$ cat src/rtl/count_date.sv
// Day/month calendar stage: BCD day and month counters advanced by en_day or manual adjust.
// Define COUNT_DATE_LEAP_EN to let leap_year select a 29-day February; otherwise February is 28 days.
module count_date #(
   parameter int DIG_W = 4
) (
   input  logic             clk,
   input  logic             rst_n,
   input  logic             en_day,
   input  logic             up,
   input  logic             down,
   input  logic             sel,
   input  logic             leap_year,
   output logic [DIG_W-1:0] day_unit,
   output logic [DIG_W-1:0] day_ten,
   output logic [DIG_W-1:0] mon_unit,
   output logic [DIG_W-1:0] mon_ten,
   output logic             en_yr
);

   logic [DIG_W-1:0] day_unit_q, day_ten_q, mon_unit_q, mon_ten_q;
   logic [DIG_W-1:0] day_unit_d, day_ten_d, mon_unit_d, mon_ten_d;
   logic             en_yr_q, en_yr_d;

   logic [4:0] day_cur, day_nxt, mlen_cur, mlen_nxt;
   logic [3:0] mon_cur, mon_nxt;
   logic       leap_eff;

`ifdef COUNT_DATE_LEAP_EN
   assign leap_eff = leap_year;
`else
   // leap_year stays on the port but cannot influence February in this build
   assign leap_eff = leap_year & 1'b0;
`endif

   function automatic logic [4:0] month_len(input logic [3:0] m, input logic leap);
      logic [4:0] len;
      case (m)
         4'd4, 4'd6, 4'd9, 4'd11: len = 5'd30;
         4'd2:                    len = leap ? 5'd29 : 5'd28;
         default:                 len = 5'd31;
      endcase
      return len;
   endfunction

   assign day_cur  = 5'(day_ten_q) * 5'd10 + 5'(day_unit_q);
   assign mon_cur  = 4'(mon_ten_q) * 4'd10 + 4'(mon_unit_q);
   assign mlen_cur = month_len(mon_cur, leap_eff);

   always_comb begin
      day_nxt  = day_cur;
      mon_nxt  = mon_cur;
      mlen_nxt = mlen_cur;
      en_yr_d  = 1'b0;
      if (en_day) begin
         // a day beyond the month length (leap flag dropped on 29/02) also rolls over
         if (day_cur < mlen_cur) begin
            day_nxt = day_cur + 5'd1;
         end else begin
            day_nxt = 5'd1;
            if (mon_cur == 4'd12) begin
               mon_nxt = 4'd1;
               en_yr_d = 1'b1;
            end else begin
               mon_nxt = mon_cur + 4'd1;
            end
         end
      end else if (up ^ down) begin
         if (!sel) begin
            if (up) begin
               day_nxt = (day_cur >= mlen_cur) ? 5'd1 : day_cur + 5'd1;
            end else begin
               day_nxt = (day_cur <= 5'd1) ? mlen_cur : day_cur - 5'd1;
            end
         end else begin
            if (up) begin
               mon_nxt = (mon_cur == 4'd12) ? 4'd1 : mon_cur + 4'd1;
            end else begin
               mon_nxt = (mon_cur == 4'd1) ? 4'd12 : mon_cur - 4'd1;
            end
            mlen_nxt = month_len(mon_nxt, leap_eff);
            if (day_cur > mlen_nxt) begin
               day_nxt = mlen_nxt;
            end
         end
      end
      day_ten_d  = DIG_W'(day_nxt / 5'd10);
      day_unit_d = DIG_W'(day_nxt % 5'd10);
      mon_ten_d  = DIG_W'(mon_nxt / 4'd10);
      mon_unit_d = DIG_W'(mon_nxt % 4'd10);
   end

   always_ff @(posedge clk or negedge rst_n) begin
      if (!rst_n) begin
         day_unit_q <= DIG_W'(1);
         day_ten_q  <= '0;
         mon_unit_q <= DIG_W'(1);
         mon_ten_q  <= '0;
         en_yr_q    <= 1'b0;
      end else begin
         day_unit_q <= day_unit_d;
         day_ten_q  <= day_ten_d;
         mon_unit_q <= mon_unit_d;
         mon_ten_q  <= mon_ten_d;
         en_yr_q    <= en_yr_d;
      end
   end

   assign day_unit = day_unit_q;
   assign day_ten  = day_ten_q;
   assign mon_unit = mon_unit_q;
   assign mon_ten  = mon_ten_q;
   assign en_yr    = en_yr_q;

endmodule

$ cat config.mk
export PLATFORM = asap7
export DESIGN_NAME = count_date
export DESIGN_NICKNAME = d
export VERILOG_FILES = /design/src/rtl/count_date.sv
export SDC_FILE = /design/constraint.sdc
export NUM_CORES = 1
export LEC_CHECK = 0
export BUFFER_PORTS_ARGS = -buffer_cell BUFx2_ASAP7_75t_R
export CORE_MARGIN = 1
export CORE_UTILIZATION = 61
export CORNER = BC
export DETAILED_ROUTE_END_ITERATION = 16
export HOLD_SLACK_MARGIN = 5.0
export PLACE_DENSITY = 0.91
export SLEW_MARGIN = 20
export SYNTH_ARGS = -nofsm -noshare
export SYNTH_HDL_FRONTEND = slang
export SYNTH_SLANG_ARGS = --single-unit
$ cat constraint.sdc
# times in ps, capacitances in fF
create_clock -name clk -period 459 [get_ports clk]
set_input_delay 68.85 -clock clk [delete_from_list [all_inputs] [get_ports clk]]
set_output_delay 68.85 -clock clk [all_outputs]
set_load 1 [all_outputs]
# Word-level counts from Yosys, hierarchy flattened

Cells that the tools add are included.

Register bits: 17
Input bits: 7

Div/mod/pow operators: 4
Order comparisons: 4
$add $sub $neg: 6
$mul: 2
Equality and inequality tests: 12
Bitwise logic cells: 1
Muxes and demuxes: 26
Reductions and logical operators: 2

Operator list:

| operator                                                               | count |
|---|---|
| 5-bit 2-to-1 mux                                                       | 11 |
| 4-bit 2-to-1 mux                                                       | 10 |
| 4-bit equality test, second input constant                             | 5 |
| 4-bit by 3-bit equality test with 1-bit output, second input constant  | 4 |
| 4-bit by 2-bit equality test with 1-bit output, second input constant  | 2 |
| 2-bit case mux with 2 select lines                                     | 2 |
| 4-bit OR reduction                                                     | 2 |
| 5-bit by 1-bit adder with 5-bit output, second input constant          | 1 |
| 5-bit by 4-bit adder with 5-bit output                                 | 1 |
| 5-bit by 4-bit divider with 5-bit output, second input constant        | 1 |
| 5-bit >= comparator                                                    | 1 |
| 5-bit greater-than comparator                                          | 1 |
| 5-bit by 1-bit <= comparator with 1-bit output, second input constant  | 1 |
| 5-bit < comparator                                                     | 1 |
| 5-bit by 4-bit remainder unit with 5-bit output, second input constant | 1 |
| 5-bit by 1-bit subtractor with 5-bit output, second input constant     | 1 |
| 4-bit by 1-bit adder with 4-bit output, second input constant          | 1 |
| 4-bit adder                                                            | 1 |
| 4-bit by 4-bit divider with 4-bit output, second input constant        | 1 |
| 4-bit by 1-bit equality test with 1-bit output, second input constant  | 1 |
| 4-bit by 4-bit remainder unit with 4-bit output, second input constant | 1 |
| 4-bit by 3-bit multiplier with 3-bit output, second input constant     | 1 |
| 4-bit by 3-bit multiplier with 4-bit output, second input constant     | 1 |
| 4-bit by 1-bit subtractor with 4-bit output, second input constant     | 1 |
| other kinds (2)                                                        | 4 |

# Depth between registers and ports, before layout

Gate-level depths: netlist (run 1).

Depth in word-level cells: 20
Depth in mapped cells: 13
Gate-level depth less buffers: 11

# Worst setup path before layout (run 1)

No wires, ideal clock.

Path kind: register -> register
From: register day_unit_q[2] (netlist: day_unit[2])
To: register day_unit_q[3] (netlist: day_unit[3])
Setup time: 14.6 ps
Period minus slack after synthesis: 352.3 ps
Cell stages (with the launch flop): 12
Arrival time: 337.6 ps
Data required time: 444.4 ps
Path slack: 106.7 ps
Path through: DFFASRHQNx1 > INVx1 > FAx1 > INVx1 > OR3x1 > OR3x1 > OA211x2 > OA22x2 > BUFx6f > NOR2x1 > AND3x1 > OR3x1

Cells in the longest elaborated chain, start to end: 8
Elaborated cells between the ends (all ways): 16
Those cells by class: add/sub: 3; div: 1; order compare: 4; mux: 8

RTL lines:

| element                                                                   | line   | source |
|---|---|---|
| start, declared                                                           | 20     | `logic [DIG_W-1:0] day_unit_q, day_ten_q, mon_unit_q, mon_ten_q;` |
| start signal, assigned                                                    | 100    | `day_unit_q <= day_unit_d;` |
| 5-bit by 4-bit adder with 5-bit output *                                  | 45     | `assign day_cur = 5'(day_ten_q) * 5'd10 + 5'(day_unit_q);` |
| 5-bit by 1-bit subtractor with 5-bit output, or another cell as far along | 72     | `day_nxt = (day_cur <= 5'd1) ? mlen_cur : day_cur - 5'd1;` |
| 5-bit 2-to-1 mux, on equally long branches                                | 72, 70 |  |
| 5-bit 2-to-1 mux                                                          | 69     | `if (up) begin` |
| 5-bit 2-to-1 mux                                                          | 68     | `if (!sel) begin` |
| 5-bit 2-to-1 mux                                                          | 67     | `end else if (up ^ down) begin` |
| 5-bit 2-to-1 mux *                                                        | 54     | `if (en_day) begin` |
| 5-bit by 4-bit remainder unit with 5-bit output *                         | 87     | `day_unit_d = DIG_W'(day_nxt % 5'd10);` |
| via day_unit_d[3]                                                         | 21     | `logic [DIG_W-1:0] day_unit_d, day_ten_d, mon_unit_d, mon_ten_d;` |

Mark *: on every way through the listed nets, which the timed path passes. The rest lies on a longest branch.

# Worst setup path after layout (run 1)

From: register day_ten_q[0] (netlist: day_ten[0])
To: register day_ten_q[0] (netlist: day_ten[0])

Cells in the longest elaborated chain, start to end: 9
Elaborated cells between the ends (all ways): 17
Those cells by class: add/sub: 3; mul: 1; div: 1; order compare: 4; mux: 8

RTL lines:

| element                                                                   | line   | source |
|---|---|---|
| start, declared                                                           | 20     |  |
| start signal, assigned                                                    | 101    | `day_ten_q <= day_ten_d;` |
| 4-bit by 3-bit multiplier with 4-bit output *                             | 45     |  |
| 5-bit by 4-bit adder with 5-bit output *                                  | 45     |  |
| 5-bit by 1-bit subtractor with 5-bit output, or another cell as far along | 72     |  |
| 5-bit 2-to-1 mux, on equally long branches                                | 72, 70 |  |
| 5-bit 2-to-1 mux                                                          | 69     |  |
| 5-bit 2-to-1 mux                                                          | 68     |  |
| 5-bit 2-to-1 mux                                                          | 67     |  |
| 5-bit 2-to-1 mux *                                                        | 54     |  |
| 5-bit by 4-bit divider with 5-bit output *                                | 86     | `day_ten_d = DIG_W'(day_nxt / 5'd10);` |
| via day_ten_d[0]                                                          | 21     |  |

Marks and branches as above.

==> results.md, run 1 <==
- Status: complete, no violations
- Ys async rst share: between 90% and 100%
- DP HPWL: 452 um
- Hold buffer count at CTS: 0
- Setup repair bufs after CTS: 0
- XOR/XNOR Fraction of Synth Area: approximately 8.1%
- Chip width: a little over 9 um
- Root buffer selected by CTS: BUFx2
- DRC Markers: 0
- Compound-Gate Fraction of Synth Area: 35.6%
- Worst R2R Path Depth: 10
- Area leader, netlist: DFFASRHQNx1
- Setup_tns: 0 ps
- Global routing usage on M3: between 15 and 20%
- Critical path type: reg -> reg
- Top FF cell, synth: DFFASRHQNx1
- Post-synth cell types: 43
- Routed Wire Length: 599 um
- Cell family with most CP delay: adder cells
- Headroom to the max-slew limit: 58.3%
- Syn. warnings: 1
- Worst slew pin tran: 134 ps
- Total grt overflow: 0
- Layout cell share with drive strength beyond 1: 32.8%
- TritonCTS buffer count: 3
- # clock sinks: 12
- Synthesized area: around 32 sq um
- Skew final: 1.85 ps
- # Max-Cap Violations: 0
- Pwr/cell area: 25000 mW/mm^2
- Final ANT Viol Nets: 0
- Pre-CTS setup slack: 61.4 ps
- Worst-path clk slew: approximately 15 ps
- Post-Syn Instances: 281
- Largest net degree at the start of global routing: 25
- RSZ-0062 raised after global routing: no
- Syn avg cell area: approximately 0.11 sq um
- Vias per std cell: 7.53
- Reg2reg start: day_ten[0]
- Port Buffers: 17
- Final Critical Period: 403 ps
- Number of diodes: 0
- RePlAce Congestion: around 0.58
- Worst Hold Class: in -> async
- Row Count: 26
- WL per Instance: 1.74 um
- Largest family of logic cells by synthesized area: compound AO/OA/AOI/OAI gates
- FF+latch area: between 4 and 5 sq um
- First-pass GRT wire length: approximately 980 um
- Hold Fails Final Rpt: 0
- Gr usage total: 8.45%
- Boundary pin count: 24
- Height of the chip: ~9.3 um
- P_leak: 18.9 nW
- Router iterations before antenna repair: 4
- Starting Density: 63.8%
- Setup crit end kind: flop
- Worst R2R Setup Slack: 56 ps
- Core ar.: 50.4 sq um
- Detailed Route Iter0 Violations: 85
- Fillers: 296
- M2 GRT Util: between 10% and 20%
- Peak supply drop: 5.05 mV
- Critical path required time: 477 ps
- Worst path bufs/invs: 1
- Max clock buf depth: 2
- Worst setup SP type: flop
- GRT busiest layer: M3
- Max Freq: 2.48 GHz
- Largest cells by area after synthesis: DFFASRHQNx1 (14%), AO21x1 (7.1%), OA21x2 (5.7%)
- Flops & latches, synth: 12
- Commonest non-fill, non-tap cells in the layout: AO21x1 (26), BUFx2 (20), NOR2x1 (19), OR3x1 (19), OA21x2 (18)
- CTS resizes: 0
- Post-synthesis adder-cell area fraction: ~1.0%
- Fin Hold WS: 40.2 ps
- Simple logic cell fraction of the synthesized area: 30.3%
- Crit path cell chain: NOR2x1, FAx1, INVx1, AO221x1, NAND3x1, OA211x2, AOI22x1, OR2x2, MAJx2, AO22x2
- Layout area overhead: 4.99%
- Worst-path fanout max: 11
- Vias in the first global route: between 2000 and 2500
- Pins Over Slew Limit: 0
- Area of the multi-input gates: between 20 and 25 sq um
- Worst path slowest cell: FAx1
- Crit-path max cell delay: 93 ps
- Sequential fraction of the synthesis area: between 10% and 20%
- Vias: 2599
- Period utilisation layout: a little under 90%
- Post-layout util: 66.9%
- GR M4 Demand/Resource: 1.46%
- Final setup fails: 0
- H-tree levels: 1
- Setup WS post-layout: 56.3 ps
- Worst-Skew Late Latency: ~29 ps
- Total power: 0.845 mW
- Reg-to-reg critical path endpoint: day_ten[0]
- Most common cell after layout, fill and taps aside: AO21x1
- Layout Nets: 303
- Synth top area share: between 10% and 20%
- Die area: between 80 and 90 sq um
- Worst EP arrival: 420 ps
- CTS tree: built
-- metal layers --
layer / up-vias / wire length, um
M5: 0 / 10
M4: 18 / 56
M6: 0 / 0
M7: - / 0
M1: 1009 / -
M2: 1407 / 197
M3: 165 / 334
-- flip-flops by register name (all words and copies together) (netlist names) --
| signal | count |
|---|---|
| en_yr | 1 |
| day_unit | 4 |
| mon_ten | 1 |
| day_ten | 2 |
| mon_unit | 4 |
-- cells in the mapped netlist (5+ instances only) --
| cell | number |
|---|---|
| OR3x1 | 19 |
| BUFx2 | 17 |
| AND2x2 | 14 |
| AND3x1 | 12 |
| AO221x1 | 8 |
| OR2x2 | 5 |
| XNOR2x2 | 7 |
| INVx1 | 15 |
| NOR2x1 | 19 |
| AND4x1 | 9 |
| XOR2x2 | 6 |
| OA211x2 | 6 |
| AO22x1 | 5 |
| NAND2x1 | 12 |
| OAI21x1 | 13 |
| DFFASRHQNx1 | 12 |
| OA21x2 | 18 |
| INVx2 | 6 |
| AO21x1 | 26 |
-- worst max path at each step --
stage	cells past startpoint	startpoint	slack, ps	endpoint
final	10	day_ten[0]	56	day_ten[0]
after global routing	10	day_ten[0]	46	day_ten[0]
after global placement	10	day_ten[0]	65	day_ten[0]
after CTS	10	day_ten[0]	60	day_ten[0]
after detailed placement	10	day_ten[0]	61	day_ten[0]
after floorplan	11	day_unit[2]	107	day_unit[3]
-- cell type report --
| cell class | instances | share of cell area, % |
|---|---|---|
| Clock buffer | 3 | 0.648 |
| Timing Repair Buffer | 20 | 4.45 |
| Inverter | 22 | 3.20 |
| Multi-Input combinational cell | 219 | 71.5 |
| Sequential cell | 12 | 13.5 |
| Tap cell | 52 | 4.49 |
| Tie cell | 17 | 2.20 |
-- power by group --
| part | total, mW | switching [mW] | internal, mW |
|---|---|---|---|
| sequential | 0.115 | 0.0537 | 0.0613 |
| clock | 0.0204 | 0.0115 | 0.00882 |
| combinational | 0.709 | 0.367 | 0.342 |
-- logic make-up after synthesis --
group,after synthesis
compound gates,98
xor+xnor,16
fa+ha+maj,2
buf+inv,48
flops,12
other cells,2
simple gates,103
-- metrics by stage --
step / instance area [sq um] / std cells
floorplan: 32.8 / 296
global placement: 33.5 / 342
detailed placement: 33.5 / 342
CTS: 33.8 / 345
global route: 33.8 / 345
finish: 33.8 / 345
No activity file was read; power rests on OpenSTA's default activity.
==> run 2, diff against run 1 <==
- ABC_AREA: not set -> 1
- CORE_UTILIZATION: 61 -> 60
==> run 2 against run 1 <==
Clock skew down 0.14 ps. Core utilization down 0.30 points. Via count down 23%.
==> results.md, run 2 <==
- Status: complete, no violations
- Port Buffers: 17
- Largest net degree at the start of global routing: 13
- Crit-path most repeated cell: NAND2x1
- Worst-path clk slew: about 14 ps
- GR M4 Demand/Resource: 1.37%
- Detailed Route Iter0 Violations: 24
- TritonCTS buffer count: 3
- Height of the chip: ~9 um
- Hold buffer count at CTS: 0
- Synth top area share: 15.9%
- Hold Fails Final Rpt: 0
- Post-Syn Instances: roughly 260
- Sequential fraction of the synthesis area: 15.9%
- Cell family with most CP delay: simple AND/OR/NAND/NOR gates
- Routed Wire Length: 468 um
- Most frequent cells after synthesis: INVx1 (39), NOR2x1 (32), NAND2x1 (26), OAI21x1 (26), AOI21x1 (20)
- Critical path required time: 476 ps
- Layout cell share with drive strength beyond 1: 26.0%
- Period utilisation layout: between 80% and 90%
- # clock sinks: 12
- Number of diodes: 0
- Critical path type: reg -> reg
- Ys async rst share: 100%
- Root buffer selected by CTS: BUFx2
- # Max-Cap Violations: 0
- H-tree levels: 1
- Layout area overhead: 8.12%
- Synthesized area: 28.5 sq um
- M2 GRT Util: 18.5%
- Fin Hold WS: 40.9 ps
- Layout Nets: 287
- Post-Layout Cell Count: 327
- Core ar.: 46.3 sq um
- Chip width: about 9 um
- Worst-Skew Late Latency: 29 ps
- Flops & latches, synth: 12
- Final ANT Viol Nets: 0
- Max clock buf depth: 2
- WL per Instance: ~1.4 um
- Gr usage total: under 10%
- Worst-path fanout max: 5
- Total grt overflow: 0
- Post-synth cell types: 34
- RSZ-0062 raised after global routing: no
- Vias in the first global route: 1879
- Crit path cell chain: INVx1, FAx1, INVx1, AND3x1, NAND2x1, XOR2x2, AOI21x1, NOR2x1, AOI21x1, NAND2x1, OAI21x1, XNOR2x2, NAND2x1, NAND2x1
- Max Freq: 2.55 GHz
- GRT busiest layer: M2
- Die area: between 70 and 80 sq um
- Vias per std cell: 6.16
- Final setup fails: 0
- Row Count: 25
- Setup crit end kind: flop
- Worst path bufs/invs: 2
- Crit-path max cell delay: 69 ps
- First-pass GRT wire length: slightly above 800 um
- Placed cell count: 324
- Setup_tns: 0 ps
- Router iterations before antenna repair: 3
- CTS resizes: 0
- RePlAce Congestion: 0.493
- Setup repair bufs after CTS: 0
- Worst EP arrival: 409 ps
- Syn. warnings: 1
- Final Critical Period: between 300 and 400 ps
- Most common cell in the netlist: INVx1
- Syn avg cell area: 0.112 sq um
- Commonest non-fill, non-tap cells in the layout: INVx1 (39), NOR2x1 (32), NAND2x1 (26), OAI21x1 (26)
- Area leader, netlist: DFFASRHQNx1
- Skew final: 1.71 ps
- Worst slew pin tran: ~75 ps
- DRC Markers: 0
- DP HPWL: about 420 um
- Boundary pin count: 24
- Starting Density: slightly above 60%
- Worst path slowest cell: FAx1
- Pins Over Slew Limit: 0
- Worst Hold Class: in -> async
- Most common cell after layout, fill and taps aside: INVx1
- Worst setup SP type: flop
- CTS tree: built
- Headroom to the max-slew limit: 76.7%
- Largest cells by area after synthesis: DFFASRHQNx1 (16%), OAI21x1 (11%), NOR2x1 (9.8%)
- Top FF cell, synth: DFFASRHQNx1
- Vias: 2014
- Global routing usage on M3: 16.2%
run 2: cell count changes in the layout (fill, tap and decap cells not counted), sizes merged, moves of 6 or more:
cell | before | now
INV | 22 | 47
NAND2 | 12 | 34
OR3 | 19 | 0
AOI21 | 3 | 20
NOR2 | 21 | 36
AO21 | 26 | 12
OAI21 | 13 | 26
OA21 | 18 | 8
AND2 | 14 | 5
AND4 | 9 | 0
XOR2 | 6 | 14
AO22 | 7 | 0
AO221 | 8 | 2
run 2: routing by layer:
metal / part of all wire (%) / wire, um
M7: 0 / 0
M6: 0 / 0
M5: 3.2 / 15
M4: 9.6 / 45
M3: 50 / 233
M2: 37 / 174
run 2: layout make-up:
| type | instances | area, sq um |
|---|---|---|
| tie | 17 | 0.744 |
| inverter | 47 | 2.27 |
| tap | 50 | 1.46 |
| fill | 241 | 15.4 |
| clock buffer | 3 | 0.219 |
| timing repair buffer | 17 | 1.24 |
| multi-input combinational | 181 | 20.4 |
| sequential | 12 | 4.55 |
run 2: logic make-up after synthesis:
group,synth area share (%)
compound gates,28.2
xor+xnor,12.0
fa+ha+maj,0.715
buf+inv,12.4
flops,15.9
other cells,0.307
simple gates,30.5
run 2: final timing paths:
check	from	to	slack, ps	cells past startpoint
hold / removal	rst_n	mon_ten[0]	41	1
setup reg to reg	day_ten[1]	day_unit[2]	67	14
min in group clk	en_day	day_unit[0]	69	3
max in group asynchronous	rst_n	day_unit[0]	394	1
hold reg to reg	mon_unit[0]	mon_unit[0]	69	1
setup / recovery	day_ten[1]	day_unit[2]	67	14
run 2: worst reg2reg max path, stage delays in order, from the launching register on:
cell	delay, ps
DFFASRHQNx1	59
INVx1	27
FAx1	69
INVx1	36
AND3x1	28
NAND2x1	12
XOR2x2	22
AOI21x1	14
NOR2x1	17
AOI21x1	24
NAND2x1	11
OAI21x1	17
XNOR2x2	26
NAND2x1	7
NAND2x1	11
run 2: per-stage QoR:
| step | setup slack (ps) | utilization, % | cell area [sq um] |
|---|---|---|---|
| after CTS | 66.7 | 66.6 | 30.9 |
| after global routing | 47.9 | 66.6 | 30.9 |
| after detailed placement | 68.5 | 66.2 | 30.6 |
| after global placement | 75.5 | 66.2 | 30.6 |
| after floorplan | 95.9 | - | 29.2 |
| final | 67.5 | 66.6 | 30.9 |
Power of run 2 is not shown: default switching activity piles up to over one toggle a cycle in this logic, so the estimate is an artifact.
==> run 3, diff against run 2 <==
- CAP_MARGIN: not set -> 20
- PLACE_DENSITY: 0.91 -> 0.83
==> run 3 against run 2 <==
Critical path depth is the same. Sequential cell count is the same. Cell count grew 0.31%. Fmax shrank 0.75%. Core utilization grew 0.38 points. Cell area grew 0.57%. Non-clock buffer count is the same. Critical path type unchanged. Hold slack lost 1.5 ps. Die area is the same. Largest cell class unchanged.
==> results.md, run 3 (synthesized netlist as in run 2, its figures left out) <==
- # clock sinks: 12
- Final Critical Period: 395 ps
- Chip width: 8.90 um
- Hold Fails Final Rpt: 0
- Vias in the first global route: 1788
- First-pass GRT wire length: 779 um
- Status: complete, no violations
- TritonCTS buffer count: 3
- Critical path required time: 477 ps
- Worst Hold Class: in -> async
- Layout Nets: 287
- Row Count: 25
- Die area: between 70 and 80 sq um
- Worst slew pin tran: 75.8 ps
- # Max-Cap Violations: 0
- Setup crit end kind: flop
- RSZ-0062 raised after global routing: no
- Vias per std cell: 6.13
- Crit-path most repeated cell: NAND2x1
- CTS tree: built
- Headroom to the max-slew limit: approximately three quarters
- H-tree levels: 1
- Core ar.: 46.3 sq um
- Routed Wire Length: roughly 460 um
- Critical path type: reg -> reg
- Worst-path fanout max: 5
- Height of the chip: 8.90 um
- Final setup fails: 0
- Skew final: 1.70 ps
- Largest net degree at the start of global routing: 13
- Max Freq: 2.53 GHz
- RePlAce Congestion: 0.523
- DP HPWL: between 400 and 500 um
- Worst-Skew Late Latency: 30 ps
- Hold buffer count at CTS: 0
- Root buffer selected by CTS: BUFx2
- Worst-path clk slew: roughly 15 ps
- Setup repair bufs after CTS: 0
- Worst path bufs/invs: 2
- Vias: 2011
- Gr usage total: 7.69%
- Worst setup SP type: flop
- Crit-path max cell delay: 69 ps
- Cell family with most CP delay: simple AND/OR/NAND/NOR gates
- DRC Markers: 0
- Port Buffers: 17
- Layout cell share with drive strength beyond 1: between 20% and 30%
- Starting Density: roughly three fifths
- Setup_tns: 0 ps
- Area of the multi-input gates: 20.4 sq um
- Period utilisation layout: 86.0%
- Max clock buf depth: 2
- WL per Instance: 1.40 um
- Commonest non-fill, non-tap cells in the layout: INVx1 (39), NOR2x1 (32), NAND2x1 (26), OAI21x1 (26)
- Most common cell after layout, fill and taps aside: INVx1
- Final ANT Viol Nets: 0
- Boundary pin count: 24
- FF+latch area: 4.55 sq um
- Crit path cell chain: INVx1, FAx1, INVx1, AND3x1, NAND2x1, XOR2x2, AOI21x1, NOR2x1, AOI21x1, NAND2x1, OAI21x1, XNOR2x2, NAND2x1, NAND2x1
- Number of diodes: 0
- Layout area overhead: 8.74%
- Worst EP arrival: 412 ps
- Detailed Route Iter0 Violations: 43
- Total grt overflow: 0
- Pins Over Slew Limit: 0
- Fillers: 267
- CTS resizes: 0
- Worst path slowest cell: FAx1
- Router iterations before antenna repair: 2
-- run 3: cell types whose count changed in the layout (fill, tap and decap cells not counted), sizes merged --
cell,delta
BUF,+1
-- run 3: layout make-up --
type                       instances  share of cell area [%]
inverter                          47                    7.33
tie                               17                    2.40
clock buffer                       4                    1.27
multi-input combinational        181                    65.6
tap                               50                    4.70
timing repair buffer              17                    3.99
sequential                        12                    14.7
-- run 3: worst reg2reg max path, stage by stage, from the launching register on --
cell and delay [ps]:
DFFASRHQNx1 60, INVx1 28, FAx1 70, INVx1 35
AND3x1 28, NAND2x1 12, XOR2x2 22, AOI21x1 14
NOR2x1 17, AOI21x1 25, NAND2x1 11, OAI21x1 17
XNOR2x2 26, NAND2x1 7, NAND2x1 10
-- run 3: routing by layer --
layer / global-route usage [%] / routed length, um
M6: 0 / 0
M7: 0 / 0
M5: 2.88 / 17
M4: 1.37 / 51
M2: 18.7 / 175
M3: 14.4 / 214
-- run 3: final timing paths --
check                       startpoint           to  slack (ps)  cells after the start
max in group asynchronous        rst_n  day_unit[0]         394                      1
setup reg to reg            day_ten[1]  day_unit[2]          64                     14
min in group clk                en_day  day_unit[0]          67                      3
hold / removal                   rst_n  mon_unit[3]          39                      1
setup / recovery            day_ten[1]  day_unit[2]          64                     14
hold reg to reg            mon_unit[0]  mon_unit[0]          69                      1
-- run 3: per-stage QoR --
| step | hold WS, ps | worst slack [ps] | utilization, % | area (sq um) | instances |
|---|---|---|---|---|---|
| after CTS | 38.9 | 64.1 | 67.0 | 31.0 | 328 |
| final | 39.5 | 64.5 | 67.0 | 31.0 | 328 |
| after floorplan | 43.1 | 95.9 | - | 29.2 | 270 |
| after detailed placement | 68.3 | 67.8 | 66.2 | 30.6 | 324 |
| after global routing | 39.0 | 47.9 | 67.0 | 31.0 | 328 |
| after global placement | 68.3 | 74.2 | 66.2 | 30.6 | 324 |
Power of run 3 is left out for the same reason.
